File: src/rtl/uart_tx_arbiter.sv
// Round-robin arbiter sharing one UART TX among NREQ producers; bursts hold the grant until req_last. tx_start 1 cycle after req seen (2 after burst end).
// Losers and locked-out requesters see req_ready=0 and hold; define UART_ARB_WDOG_EN to add a WAIT/HOLD watchdog.
module uart_tx_arbiter #(
  parameter int NREQ        = 4,
  parameter int DW          = 8,
  parameter int WDOG_CYCLES = 512
) (
  input  logic                    clk,
  input  logic                    rst,
  input  logic [NREQ-1:0]         req_valid,
  input  logic [NREQ*DW-1:0]      req_data,
  input  logic [NREQ-1:0]         req_last,
  output logic [NREQ-1:0]         req_ready,
  output logic                    tx_start,
  output logic [DW-1:0]           tx_data,
  input  logic                    tx_done,
  output logic                    grant_valid,
  output logic [$clog2(NREQ)-1:0] grant_id,
  output logic                    wdog_err
);
  localparam int IDW = $clog2(NREQ);

  typedef enum logic [1:0] {IDLE, SEND, WAIT, HOLD} state_t;

  state_t          state, state_nxt;
  logic [IDW-1:0]  last_grant, last_grant_nxt, grant_id_nxt, winner, issue_id;
  logic            lock, lock_nxt, grant_valid_nxt, tx_start_nxt, wdog_nxt;
  logic            any_req, issue, drop, expire;
  logic [NREQ-1:0] ready_nxt;
  logic [DW-1:0]   tx_data_nxt;
  logic [DW-1:0]   data_arr [NREQ];

  for (genvar g = 0; g < NREQ; g++) begin : g_unpack
    assign data_arr[g] = req_data[g*DW +: DW];
  end

  // Descending scan so the candidate nearest to last_grant+1 is written last and wins.
  always_comb begin
    logic [IDW-1:0] cand;
    cand    = '0;
    winner  = '0;
    any_req = 1'b0;
    for (int k = NREQ; k >= 1; k--) begin
      cand = IDW'((int'(last_grant) + k) % NREQ);
      if (req_valid[cand]) begin
        winner  = cand;
        any_req = 1'b1;
      end
    end
  end

`ifdef UART_ARB_WDOG_EN
  localparam int WCW = $clog2(WDOG_CYCLES + 1);
  logic [WCW-1:0] wdog_cnt;

  always_ff @(posedge clk or posedge rst) begin
    if (rst)
      wdog_cnt <= '0;
    else if (state_nxt != state || !(state == WAIT || state == HOLD))
      wdog_cnt <= '0;
    else
      wdog_cnt <= wdog_cnt + 1'b1;
  end

  assign expire = (state == WAIT || state == HOLD) && (wdog_cnt == WCW'(WDOG_CYCLES - 1));
`else
  assign expire = 1'b0;
`endif

  always_comb begin
    state_nxt       = state;
    last_grant_nxt  = last_grant;
    grant_id_nxt    = grant_id;
    grant_valid_nxt = grant_valid;
    lock_nxt        = lock;
    wdog_nxt        = 1'b0;
    issue           = 1'b0;
    issue_id        = grant_id;
    drop            = 1'b0;
    case (state)
      IDLE: if (any_req) begin
        issue           = 1'b1;
        issue_id        = winner;
        grant_id_nxt    = winner;
        grant_valid_nxt = 1'b1;
      end
      SEND: state_nxt = WAIT;
      WAIT: begin
        if (tx_done) begin
          if (!lock)                    drop      = 1'b1;
          else if (req_valid[grant_id]) issue     = 1'b1;
          else                          state_nxt = HOLD;
        end else if (expire) begin
          drop     = 1'b1;
          wdog_nxt = 1'b1;
        end
      end
      HOLD: begin
        if (req_valid[grant_id]) issue = 1'b1;
        else if (expire) begin
          drop     = 1'b1;
          wdog_nxt = 1'b1;
        end
      end
      default: state_nxt = IDLE;
    endcase

    if (drop) begin
      state_nxt       = IDLE;
      last_grant_nxt  = grant_id;
      grant_valid_nxt = 1'b0;
      lock_nxt        = 1'b0;
    end

    // req_last is stable until the accept pulse, so lock is sampled together with the byte.
    tx_start_nxt = issue;
    ready_nxt    = '0;
    tx_data_nxt  = tx_data;
    if (issue) begin
      state_nxt           = SEND;
      ready_nxt[issue_id] = 1'b1;
      tx_data_nxt         = data_arr[issue_id];
      lock_nxt            = ~req_last[issue_id];
    end
  end

  always_ff @(posedge clk or posedge rst) begin
    if (rst) state <= IDLE;
    else     state <= state_nxt;
  end

  always_ff @(posedge clk or posedge rst) begin
    if (rst) begin
      last_grant  <= IDW'(NREQ - 1);
      grant_id    <= '0;
      grant_valid <= 1'b0;
      lock        <= 1'b0;
      req_ready   <= '0;
      tx_start    <= 1'b0;
      tx_data     <= '0;
      wdog_err    <= 1'b0;
    end else begin
      last_grant  <= last_grant_nxt;
      grant_id    <= grant_id_nxt;
      grant_valid <= grant_valid_nxt;
      lock        <= lock_nxt;
      req_ready   <= ready_nxt;
      tx_start    <= tx_start_nxt;
      tx_data     <= tx_data_nxt;
      wdog_err    <= wdog_nxt;
    end
  end

endmodule

File: config.mk
export PLATFORM = ihp-sg13g2
export DESIGN_NAME = uart_tx_arbiter
export DESIGN_NICKNAME = d
export VERILOG_FILES = /design/src/rtl/uart_tx_arbiter.sv
export SDC_FILE = /design/constraint.sdc
export NUM_CORES = 1
export LEC_CHECK = 0
export BUFFER_PORTS_ARGS = -buffer_cell sg13g2_buf_4
export CAP_MARGIN = 20
export CELL_PAD_IN_SITES_DETAIL_PLACEMENT = 0
export CELL_PAD_IN_SITES_GLOBAL_PLACEMENT = 1
export CORE_MARGIN = 25
export CORE_UTILIZATION = 40
export CTS_CLUSTER_SIZE = 7
export DETAILED_ROUTE_END_ITERATION = 8
export PLACE_DENSITY = 0.95
export SLEW_MARGIN = 20
export SYNTH_ARGS = -nofsm -noshare
export SYNTH_HDL_FRONTEND = slang
export SYNTH_SLANG_ARGS = --single-unit
File: constraint.sdc
create_clock -name clk -period 3.7 [get_ports clk]
set_input_delay 0.925 -clock clk [delete_from_list [all_inputs] [get_ports clk]]
set_output_delay 0.925 -clock clk [all_outputs]
set_load 0.005 [all_outputs]
==> insert_results.sql, run 1 <==
INSERT INTO impl_metrics (metric_group, metric, value, unit) VALUES
('final_layout', 'final_common_cell', 'buf_4', ''),
('final_layout', 'area_growth_syn_to_layout', '36.3', '%'),
('grt', 'overall_track_demand_over_capacity_in_global_routing', '5.22', '%'),
('clock_tree', 'cts_hold_repair.buffers', '0', ''),
('setup_path', 'worst-endpoint-required', '3740', 'ps'),
('setup_path', 'worst-path-buf-inv', '2', ''),
('grt', 'grt_pass1_wl', '9.10', 'mm'),
('outcome', 'status', 'finished, final reports clean', ''),
('setup_path', 'path_max_fanout', '8', ''),
('sta', 'slew_viol_final', '0', ''),
('synth', 'synthesis.instances', '149', ''),
('final_layout', 'n_antenna_cell', '0', ''),
('sta', 'grt_setup_unrepaired', 'no', ''),
('clock_tree', 'tritoncts_num_sinks', '21', ''),
('route', 'drt_pre_antenna_iters', '4', ''),
('synth', 'synth_largest_area_cell', 'dfrbpq_1', ''),
('sta', 'timing.fmax', '0.451', 'GHz'),
('route', 'drcViolationCount', '0', ''),
('synth', 'synth-seq-cells', '21', ''),
('synth', 'dominant_combinational_cell_family_by_area_after_synthesis', 'simple AND/OR/NAND/NOR gates', ''),
('floorplan', 'die_w', '127', 'µm'),
('floorplan', 'io-pin-count', '60', ''),
('synth', 'ys_top_cells_by_area', 'dfrbpq_1 43%, inv_1 7.3%, mux2_1 6.9%, a221oi_1 5.5%, nor2_1 4.6%', ''),
('synth', 'synth-xor-area-share', '0', '%'),
('route', 'dr.first_iter.drc_count', '103', ''),
('setup_path', 'worstSetupStartpointType', 'input pin', ''),
('setup_path', 'worstPathCellList', 'buf_4, nor2b_1, and2_1, o21ai_1, and3_1, buf_1, mux2_2, a221oi_1', ''),
('synth', 'synth_largest_type_area_fraction', '43.4', '%'),
('clock_tree', 'cts.repair.resized', '0', ''),
('pwr', 'power', '1.13', 'mW'),
('setup_path', 'critical_path.startpoint', 'req_valid[1]', ''),
('setup_path', 'r2r_start', 'last_grant[1]', ''),
('setup_path', 'standard_cell_with_the_maximum_stage_delay_on_the_critical_path', 'and3_1', ''),
('clock_tree', 'tritoncts', 'built', ''),
('sta', 'slew_headroom', '88.9', '%'),
('floorplan', 'placeableCoreArea', '0.00548', 'mm²'),
('setup_path', 'worstRegToRegCells', '7', ''),
('grt', 'grt_antenna_before_repair', '0', ''),
('grt', 'first_global_vias', '1300', ''),
('setup_path', 'reg2reg_setup_slack', '2040', 'ps'),
('pwr', 'cellPowerDensity', '349', 'mW/mm²'),
('clock_tree', 'cts-root-to-sink-buffers', '2', ''),
('final_layout', 'multiInputGateArea', '0.00104', 'mm²'),
('synth', 'synth_compound_area_share', '13.1', '%'),
('floorplan', 'die_height', '127', 'µm'),
('final_layout', 'fraction_of_layout_instances_using_a_drive_strength_above_1', '34.0', '%'),
('clock_tree', 'cts.repair_timing.setup_buffer_count', '0', ''),
('route', 'viasPerCell', '5.58', ''),
('clock_tree', 'clockRootBuffer', 'buf_4', ''),
('synth', 'synth_fp_nets', '192', ''),
('setup_path', 'endpoint_type_of_the_worst_setup_path', 'flip-flop', ''),
('synth', 'multiplexer_area_fraction_after_synthesis', '12.7', '%'),
('clock_tree', 'cts_made_buffers', '5', ''),
('placement', 'gpl.final_weighted_congestion', '0.516', ''),
('route', 'routed_wl', '5.98', 'mm'),
('sta', 'timing.final.crit_share', '59.9', '%'),
('grt', 'grt_start_max_net_pins', '9', ''),
('sta', 'totalNegativeSetupSlack', '0', 'ps'),
('hold_path', 'worstHoldPathType', 'flip-flop to flip-flop', ''),
('sta', 'drv_fanout', '0', ''),
('route', 'postRouteAntennaNets', '0', ''),
('synth', 'post_synthesis_cell_type_count', '32', ''),
('sta', 'timing.clock.skew', '5.71', 'ps'),
('setup_path', 'path_delay_family', 'simple AND/OR/NAND/NOR gates', ''),
('sta', 'tightestPinTransition', '279', 'ps'),
('final_layout', 'filler_cell_count', '309', ''),
('floorplan', 'fp-row-count', '19', ''),
('synth', 'warning_count_from_the_yosys_run', '1', ''),
('sta', 'postLayoutSetupSlackWorst', '1480', 'ps'),
('synth', 'synth.avg_cell_area', '15.9', 'µm²'),
('setup_path', 'worst_ep_arrival_time', '2260', 'ps');
==> worst register-to-register path: cells and delay by family (launching register included) <==
family / cells / stage delay, ps
and+or+nand+nor: 3 / 440
buffers and inverters: 1 / 240
muxes: 1 / 230
DFF: 1 / 240
AOI/OAI and AO/OA: 2 / 360
==> power by group <==
part | total, mW | internal (mW) | switching [mW]
Sequential | 0.510 | 0.460 | 0.0504
Clock | 0.105 | 0.0522 | 0.0526
Combinational | 0.512 | 0.281 | 0.231
Total | 1.13 | 0.793 | 0.334
==> stage by stage <==
step	hold slack, ps	util, %
finish	318	59.0
global route	335	59.0
CTS	321	59.0
detailed placement	303	57.4
global placement	301	57.4
floorplan	293	-
==> worst min path at each step <==
stage,startpoint,endpoint,cells after the start
floorplan,last_grant[0],last_grant[0],2
global placement,grant_valid,grant_valid,1
detailed placement,tx_data[2],tx_data[2],2
CTS,tx_data[2],tx_data[2],2
global route,tx_data[3],tx_data[3],2
finish,tx_data[3],tx_data[3],2
==> synth_stat cells <==
master / number
and4_1: 1
nand4_1: 5
buf_16: 1
or2_1: 2
a21o_2: 1
buf_4: 2
nor2_1: 15
a221oi_1: 9
nor2b_1: 3
mux2_1: 9
a21o_1: 1
nor2_2: 1
and3_1: 2
tielo: 1
nand2_1: 3
a21oi_2: 1
nand3_1: 1
nand2b_1: 1
buf_1: 3
nand3b_1: 2
a21oi_1: 4
nand2_2: 2
or4_1: 2
dfrbpq_1: 21
a22oi_1: 1
mux2_2: 5
nor3_1: 2
mux4_1: 1
inv_1: 32
o21ai_1: 10
buf_8: 1
and2_1: 4
==> cell type report <==
class,instances,share of cell area [%]
Timing Repair Buffer,65,27.6
Multi-Input combinational cell,88,32.2
Tie cell,1,0.224
Clock buffer,5,2.24
Sequential cell,21,31.8
Inverter,32,5.39
Clock inverter,3,0.505
==> layer usage <==
layer | track usage [%] | vias to the layer above | wire length, µm
Metal1 | - | 645 | -
Metal5 | 0 | - | 0
Metal4 | 0 | 0 | 104
Metal2 | 14.1 | 529 | 3440
Metal3 | 7.54 | 25 | 2430
==> registers in the layout, summed over array words and instances (netlist names) <==
register / count
grant_id: 2
grant_valid: 1
last_grant: 2
lock: 1
req_ready: 4
state: 2
tx_data: 8
tx_start: 1
==> kinds of logic (layout without fill, tap and decap cells) <==
group / after synthesis / in the layout
AOI/OAI and AO/OA: 27 / 27
buffers and inverters: 39 / 105
DFF: 21 / 21
muxes: 15 / 15
other: 1 / 1
and+or+nand+nor: 46 / 46
(Power assumes the default switching activity.)
==> inputs of run 2 (changes only) <==
Settings changed: ABC_AREA set to 1, CORE_ASPECT_RATIO set to 2, CORE_UTILIZATION 40 to 35, PLACE_DENSITY 0.95 to 0.87.
Clock period 3.7 ns to 1.9 ns, I/O delays scaled along.
==> run 2 against run 1 <==
  * Count of clock-buffer cells in the layout unchanged
  * Sequential share of layout area shrank 4.4 points
  * Area after synthesis grew 19%
  * Die area increased by 25%
  * First-iteration DRC count decreased by 46%
  * Core utilization shrank 11 points
  * Via count grew 29%
  * Critical path type is now flip-flop to flip-flop
  * Critical endpoint is now tx_data[7]
==> insert_results.sql, run 2 <==
INSERT INTO impl_metrics (metric_group, metric, value, unit) VALUES
('outcome', 'status', 'finished, final reports clean', ''),
('final_layout', 'layout.nets', '329', ''),
('clock_tree', 'cts_made_buffers', '5', ''),
('setup_path', 'worstSetupStartpointType', 'flip-flop', ''),
('synth', 'ys_top_cells_by_area', 'dfrbpq_1 36%, nand3_1 9.0%, nand2_1 7.2%, nand2_2 6.9%, nor2b_2 5.8%', ''),
('synth', 'mappedNetlistArea', '0.00283', 'mm²'),
('synth', 'dominant_combinational_cell_family_by_area_after_synthesis', 'simple AND/OR/NAND/NOR gates', ''),
('route', 'drcViolationCount', '0', ''),
('clock_tree', 'htree_num_levels', '2', ''),
('floorplan', 'fp-row-count', '33', ''),
('synth', 'post_synthesis_cell_type_count', '29', ''),
('sta', 'slew_viol_final', '0', ''),
('route', 'dr.first_iter.drc_count', '56', ''),
('hold_path', 'holdPathEnd', 'lock', ''),
('sta', 'hold_viol', '0', ''),
('floorplan', 'io-pin-count', '60', ''),
('route', 'drt_pre_antenna_iters', '4', ''),
('synth', 'synthSimpleGateAreaFrac', '46.5', '%'),
('placement', 'port_buffers', '58', ''),
('clock_tree', 'clk_latency', '190', 'ps'),
('hold_path', 'min_delay_path_depth', '2', ''),
('clock_tree', 'clockRootBuffer', 'buf_4', ''),
('setup_path', 'setup.worst_path.class', 'flip-flop to flip-flop', ''),
('sta', 'timing.clock.skew', '2.80', 'ps'),
('grt', 'first_global_vias', '1614', ''),
('clock_tree', 'tritoncts', 'built', ''),
('route', 'postRouteAntennaNets', '0', ''),
('synth', 'synth.avg_cell_area', '13.4', 'µm²'),
('clock_tree', 'tritoncts_num_sinks', '21', ''),
('hold_path', 'hold_path.startpoint', 'lock', ''),
('setup_path', 'critical_path.reg2reg.endpoint', 'tx_data[7]', ''),
('synth', 'synth_largest_type_area_fraction', '36.3', '%'),
('setup_path', 'path_max_fanout', '8', ''),
('clock_tree', 'cts-root-to-sink-buffers', '2', ''),
('sta', 'period_minus_slack', '1680', 'ps'),
('clock_tree', 'cts.repair.resized', '0', ''),
('clock_tree', 'cts.reportedPaths.clkPinSlew', '40', 'ps'),
('final_layout', 'area_growth_syn_to_layout', '32.5', '%'),
('setup_path', 'endpoint_type_of_the_worst_setup_path', 'flip-flop', ''),
('synth', 'synth_largest_area_cell', 'dfrbpq_1', ''),
('grt', 'grt.overflow.total', '0', ''),
('placement', 'dp.final_hpwl', '5.91', 'mm'),
('synth', 'synth-seq-cells', '21', ''),
('final_layout', 'fraction_of_layout_instances_using_a_drive_strength_above_1', '36.2', '%'),
('clock_tree', 'cts_hold_repair.buffers', '0', ''),
('sta', 'slew_headroom', '84.5', '%'),
('clock_tree', 'cts.repair_timing.setup_buffer_count', '0', ''),
('final_layout', 'most_used_cells_in_the_layout_excluding_fill_and_tap_cells', '63 x buf_4, 28 x nand2_1, 28 x nand3_1, 21 x dfrbpq_1, 20 x inv_1', ''),
('synth', 'yosysSeqAreaShare', '36.3', '%'),
('synth', 'synth_compound_area_share', '6.67', '%'),
('sta', 'grt_setup_unrepaired', 'no', ''),
('route', 'viasPerCell', '5.38', ''),
('hold_path', 'worstHoldPathType', 'flip-flop to flip-flop', ''),
('final_layout', 'post_layout_nonfiller_instances', '287', ''),
('floorplan', 'placeableCoreArea', '0.00784', 'mm²'),
('sta', 'drv_fanout', '0', ''),
('synth', 'synthesis.instances', '212', ''),
('setup_path', 'worstRegToRegCells', '12', ''),
('grt', 'overall_track_demand_over_capacity_in_global_routing', '5.07', '%'),
('route', 'routed-via-count', '1544', ''),
('final_layout', 'reg.largest.list', 'tx_data: 8 flops, req_ready: 4 flops', ''),
('synth', 'ys.flop_type', 'dfrbpq_1', ''),
('synth', 'warning_count_from_the_yosys_run', '1', ''),
('setup_path', 'reg2reg_setup_slack', '220', 'ps'),
('route', 'routed_wl', '6.77', 'mm'),
('sta', 'fin_hold_ws', '312', 'ps'),
('sta', 'timing.fmax', '0.597', 'GHz'),
('setup_path', 'worst-endpoint-required', '1970', 'ps'),
('synth', 'synth_fp_nets', '255', ''),
('sta', 'tightestPinTransition', '389', 'ps'),
('sta', 'timing.final.crit_share', '88.2', '%'),
('placement', 'gpl.final_weighted_congestion', '0.527', ''),
('sta', 'report.final.setup_viol', '0', ''),
('floorplan', 'die_area', '0.0201', 'mm²'),
('grt', 'grt_antenna_before_repair', '0', ''),
('final_layout', 'number_of_flip_flops_in_the_largest_register', '8', ''),
('job', 'max_cap_viol_count', '0', ''),
('grt', 'grt_pass1_wl', '10.8', 'mm'),
('floorplan', 'tap_cells', '0', ''),
('setup_path', 'r2r_start', 'last_grant[0]', ''),
('placement', 'numPlacedInstances', '279', ''),
('floorplan', 'initial_util', '36.1', '%'),
('floorplan', 'die_height', '177', 'µm'),
('sta', 'totalNegativeSetupSlack', '0', 'ps'),
('floorplan', 'die_w', '114', 'µm'),
('final_layout', 'final_common_cell', 'buf_4', ''),
('synth', 'synth-xor-area-share', '1.03', '%'),
('grt', 'grt_start_max_net_pins', '9', ''),
('final_layout', 'reg_with_most_ffs', 'tx_data', ''),
('setup_path', 'worst_ep_arrival_time', '1750', 'ps'),
('final_layout', 'n_antenna_cell', '0', ''),
('synth', 'synth.top_cells.by_count', '28 x nand2_1, 28 x nand3_1, 21 x dfrbpq_1, 19 x nor2_1, 18 x nand2_2', ''),
('route', 'mean_routed_wirelength_per_cell', '23.6', 'µm'),
('synth', 'multiplexer_area_fraction_after_synthesis', '0', '%');
-- run 2: cell count changes after synthesis, sizes merged, moves of 6 or more --
cell | previous run | this run
inv | 32 | 19
nand3 | 1 | 28
nand2 | 5 | 46
mux2 | 14 | 0
nand4 | 5 | 11
a221oi | 9 | 0
nor2b | 3 | 23
nand2b | 1 | 8
nor2 | 16 | 22
-- run 2: final cells by class --
class | instances | area (µm²)
clock inverter | 3 | 16.3
clock buffer | 5 | 72.6
timing repair buffer | 76 | 976
sequential | 21 | 1030
inverter | 19 | 114
multi-input combinational | 162 | 1530
fill | 501 | 4090
tie | 1 | 7.26
-- run 2: logic make-up (layout without fill, tap and decap cells) --
kind of cell	Yosys count	after routing
flops	21	21
xor+xnor	2	2
simple gates	142	142
compound gates	18	18
buf+inv	28	103
other cells	1	1
-- run 2: worst max-delay path by stage --
stage | startpoint | endpoint | slack (ps) | cells after the start
final | last_grant[0] | tx_data[7] | 220 | 12
after global routing | last_grant[0] | tx_data[1] | 60 | 12
after CTS | last_grant[0] | tx_data[7] | 230 | 12
after detailed placement | req_valid[1] | tx_data[1] | 140 | 12
after global placement | req_valid[1] | tx_data[1] | 180 | 12
after floorplan | req_valid[1] | tx_data[6] | 480 | 10
-- run 2: worst max-delay path: stages, from the launching register on --
cell and delay [ps]:
dfrbpq_1 290, buf_2 180, nand2_2 90, a21oi_2 90
o21ai_1 60, nand3_1 60, nor2b_2 150, buf_1 160
buf_1 180, nand4_1 140, nand3_1 80, nor2b_2 40
nor2b_2 40
-- run 2: per-stage QoR --
step | utilization, % | setup WS, ps | area, µm²
after global placement | 46.7 | 176 | 3660
after floorplan | - | 480 | 2830
after detailed placement | 46.7 | 143 | 3660
after CTS | 47.8 | 230 | 3750
after global routing | 47.8 | 55.6 | 3750
final | 47.8 | 225 | 3750
-- run 2: metal layers --
layer | GRT usage, % | wire [µm] | vias to the layer above
Metal2 | 14.7 | 4030 | 656
Metal3 | 6.47 | 2620 | 29
Metal5 | 0 | 0 | -
Metal4 | 0 | 115 | 0
Metal1 | - | - | 859
Power of run 2 is left out: the tool's default activity adds up to more than one toggle a clock period on the data nets, which glitch-free logic cannot reach.
==> inputs of run 3 (changes only) <==
Settings changed: BUFFER_PORTS_ARGS -buffer_cell sg13g2_buf_4 to -buffer_cell sg13g2_buf_2.
==> run 3 against run 2 <==
  * Core utilization is 3.7 points lower
  * Sequential share of layout area is 2.3 points higher
  * Flip-flop and latch count stayed put
  * Global-route usage is 0.17 points lower
  * Count of clock-buffer cells in the layout stayed put
  * Via count is 2.1% higher
  * Final cell count is 0.35% higher
  * Non-clock buffer count is 1 higher
  * Fmax is 2.9% higher
  * Clock skew is 1.1 ps higher
  * Critical path depth stayed put
  * Largest cell class unchanged
==> insert_results.sql, run 3 (same netlist as run 2, synthesis figures left out) <==
INSERT INTO impl_metrics (metric_group, metric, value, unit) VALUES
('sta', 'totalNegativeSetupSlack', '0', 'ps'),
('final_layout', 'fraction_of_layout_instances_using_a_drive_strength_above_1', '36.1', '%'),
('final_layout', 'layout.nets', '330', ''),
('final_layout', 'number_of_flip_flops_in_the_largest_register', '8', ''),
('setup_path', 'worst_ep_arrival_time', '1700', 'ps'),
('grt', 'overall_track_demand_over_capacity_in_global_routing', '4.90', '%'),
('sta', 'timing.final.crit_share', '85.7', '%'),
('sta', 'report.final.setup_viol', '0', ''),
('placement', 'dp.final_hpwl', '6.06', 'mm'),
('sta', 'tightestPinTransition', '258', 'ps'),
('clock_tree', 'cts_hold_repair.buffers', '0', ''),
('final_layout', 'n_antenna_cell', '0', ''),
('clock_tree', 'cts.reportedPaths.clkPinSlew', '50', 'ps'),
('floorplan', 'die_w', '114', 'µm'),
('route', 'viasPerCell', '5.47', ''),
('setup_path', 'setup.worst_path.class', 'flip-flop to flip-flop', ''),
('sta', 'timing.fmax', '0.614', 'GHz'),
('floorplan', 'placeableCoreArea', '0.00784', 'mm²'),
('floorplan', 'die_area', '0.0201', 'mm²'),
('floorplan', 'die_height', '177', 'µm'),
('route', 'drt_pre_antenna_iters', '4', ''),
('final_layout', 'area_growth_syn_to_layout', '22.1', '%'),
('floorplan', 'tap_cells', '0', ''),
('placement', 'numPlacedInstances', '280', ''),
('final_layout', 'reg_with_most_ffs', 'tx_data', ''),
('setup_path', 'standard_cell_with_the_maximum_stage_delay_on_the_critical_path', 'dfrbpq_1', ''),
('final_layout', 'reg.largest.list', 'tx_data: 8 flops, req_ready: 4 flops', ''),
('sta', 'fin_hold_ws', '312', 'ps'),
('sta', 'slew_headroom', '89.7', '%'),
('clock_tree', 'clk_latency', '190', 'ps'),
('grt', 'grt_pass1_wl', '10.4', 'mm'),
('route', 'drcViolationCount', '0', ''),
('sta', 'drv_fanout', '0', ''),
('clock_tree', 'cts_made_buffers', '5', ''),
('final_layout', 'final_common_cell', 'buf_2', ''),
('clock_tree', 'tritoncts', 'built', ''),
('grt', 'grt.overflow.total', '0', ''),
('clock_tree', 'cts.repair_timing.setup_buffer_count', '0', ''),
('clock_tree', 'cts-root-to-sink-buffers', '2', ''),
('setup_path', 'worstSetupStartpointType', 'flip-flop', ''),
('setup_path', 'path_max_fanout', '8', ''),
('outcome', 'status', 'finished, final reports clean', ''),
('grt', 'grt_start_max_net_pins', '9', ''),
('setup_path', 'crit_path_frequent_cell', 'nor2b_2', ''),
('hold_path', 'worstHoldPathType', 'flip-flop to flip-flop', ''),
('setup_path', 'critical-path-max-stage-delay', '300', 'ps'),
('sta', 'grt_setup_unrepaired', 'no', ''),
('clock_tree', 'cts.repair.resized', '0', ''),
('grt', 'first_global_vias', '1530', ''),
('floorplan', 'io-pin-count', '60', ''),
('route', 'routed-via-count', '1576', ''),
('placement', 'port_buffers', '58', ''),
('final_layout', 'post_layout_nonfiller_instances', '288', ''),
('sta', 'period_minus_slack', '1630', 'ps'),
('floorplan', 'fp-row-count', '33', ''),
('job', 'max_cap_viol_count', '0', ''),
('setup_path', 'worst-endpoint-required', '1970', 'ps'),
('clock_tree', 'htree_num_levels', '2', ''),
('route', 'mean_routed_wirelength_per_cell', '24.0', 'µm'),
('clock_tree', 'clockRootBuffer', 'buf_4', ''),
('placement', 'gpl.final_weighted_congestion', '0.503', ''),
('final_layout', 'most_used_cells_in_the_layout_excluding_fill_and_tap_cells', '59 x buf_2, 28 x nand2_1, 28 x nand3_1, 21 x dfrbpq_1, 20 x inv_1', ''),
('floorplan', 'initial_util', '36.1', '%'),
('route', 'dr.first_iter.drc_count', '75', ''),
('route', 'routed_wl', '6.91', 'mm'),
('sta', 'hold_viol', '0', ''),
('clock_tree', 'tritoncts_num_sinks', '21', ''),
('grt', 'grt_antenna_before_repair', '0', ''),
('sta', 'timing.clock.skew', '3.92', 'ps'),
('setup_path', 'worstPathCellList', 'buf_1, nand2_2, nand2_2, nor2_2, a21oi_2, nor2_2, nor2b_2, buf_1, nand4_1, nand3_1, nor2b_2, nor2b_2', ''),
('route', 'postRouteAntennaNets', '0', ''),
('sta', 'slew_viol_final', '0', ''),
('setup_path', 'endpoint_type_of_the_worst_setup_path', 'flip-flop', '');
-- run 3: layer usage --
layer | part of all wire (%) | track usage (%) | wire length [µm]
Metal2 | 62 | 14.5 | 4260
Metal3 | 37 | 6.03 | 2540
Metal4 | 1.6 | 0 | 110
Metal5 | 0 | 0 | 0
-- run 3: final timing paths --
path	startpoint	endpoint	slack [ps]	cells past startpoint
setup / recovery	last_grant[0]	tx_data[1]	270	12
hold / removal	lock	lock	310	2
setup reg to reg	last_grant[0]	tx_data[1]	270	12
hold reg to reg	lock	lock	310	2
max in group asynchronous	rst	grant_valid	990	3
min in group asynchronous	rst	grant_id[0]	630	2
-- run 3: worst max-delay path, delay by kind of cell (launching register included) --
family / cells / cell delay, ps
DFF: 1 / 300
AOI/OAI and AO/OA: 1 / 100
and+or+nand+nor: 9 / 750
buffers and inverters: 2 / 360
-- run 3: cell type report --
cell class / count / area (µm²)
Tie cell: 1 / 7.26
Multi-Input combinational cell: 162 / 1530
Sequential cell: 21 / 1030
Fill cell: 522 / 4390
Timing Repair Buffer: 77 / 682
Clock buffer: 5 / 72.6
Inverter: 19 / 114
Clock inverter: 3 / 16.3
-- run 3: metrics by stage --
stage	setup slack, ps	instance area (µm²)	utilization [%]
2_1_floorplan	480	2830	-
3_3_place_gp	124	3370	42.9
3_5_place_dp	127	3370	42.9
4_1_cts	267	3460	44.1
5_1_grt	121	3460	44.1
6_report	271	3460	44.1
Power of run 3 is left out for the same reason.
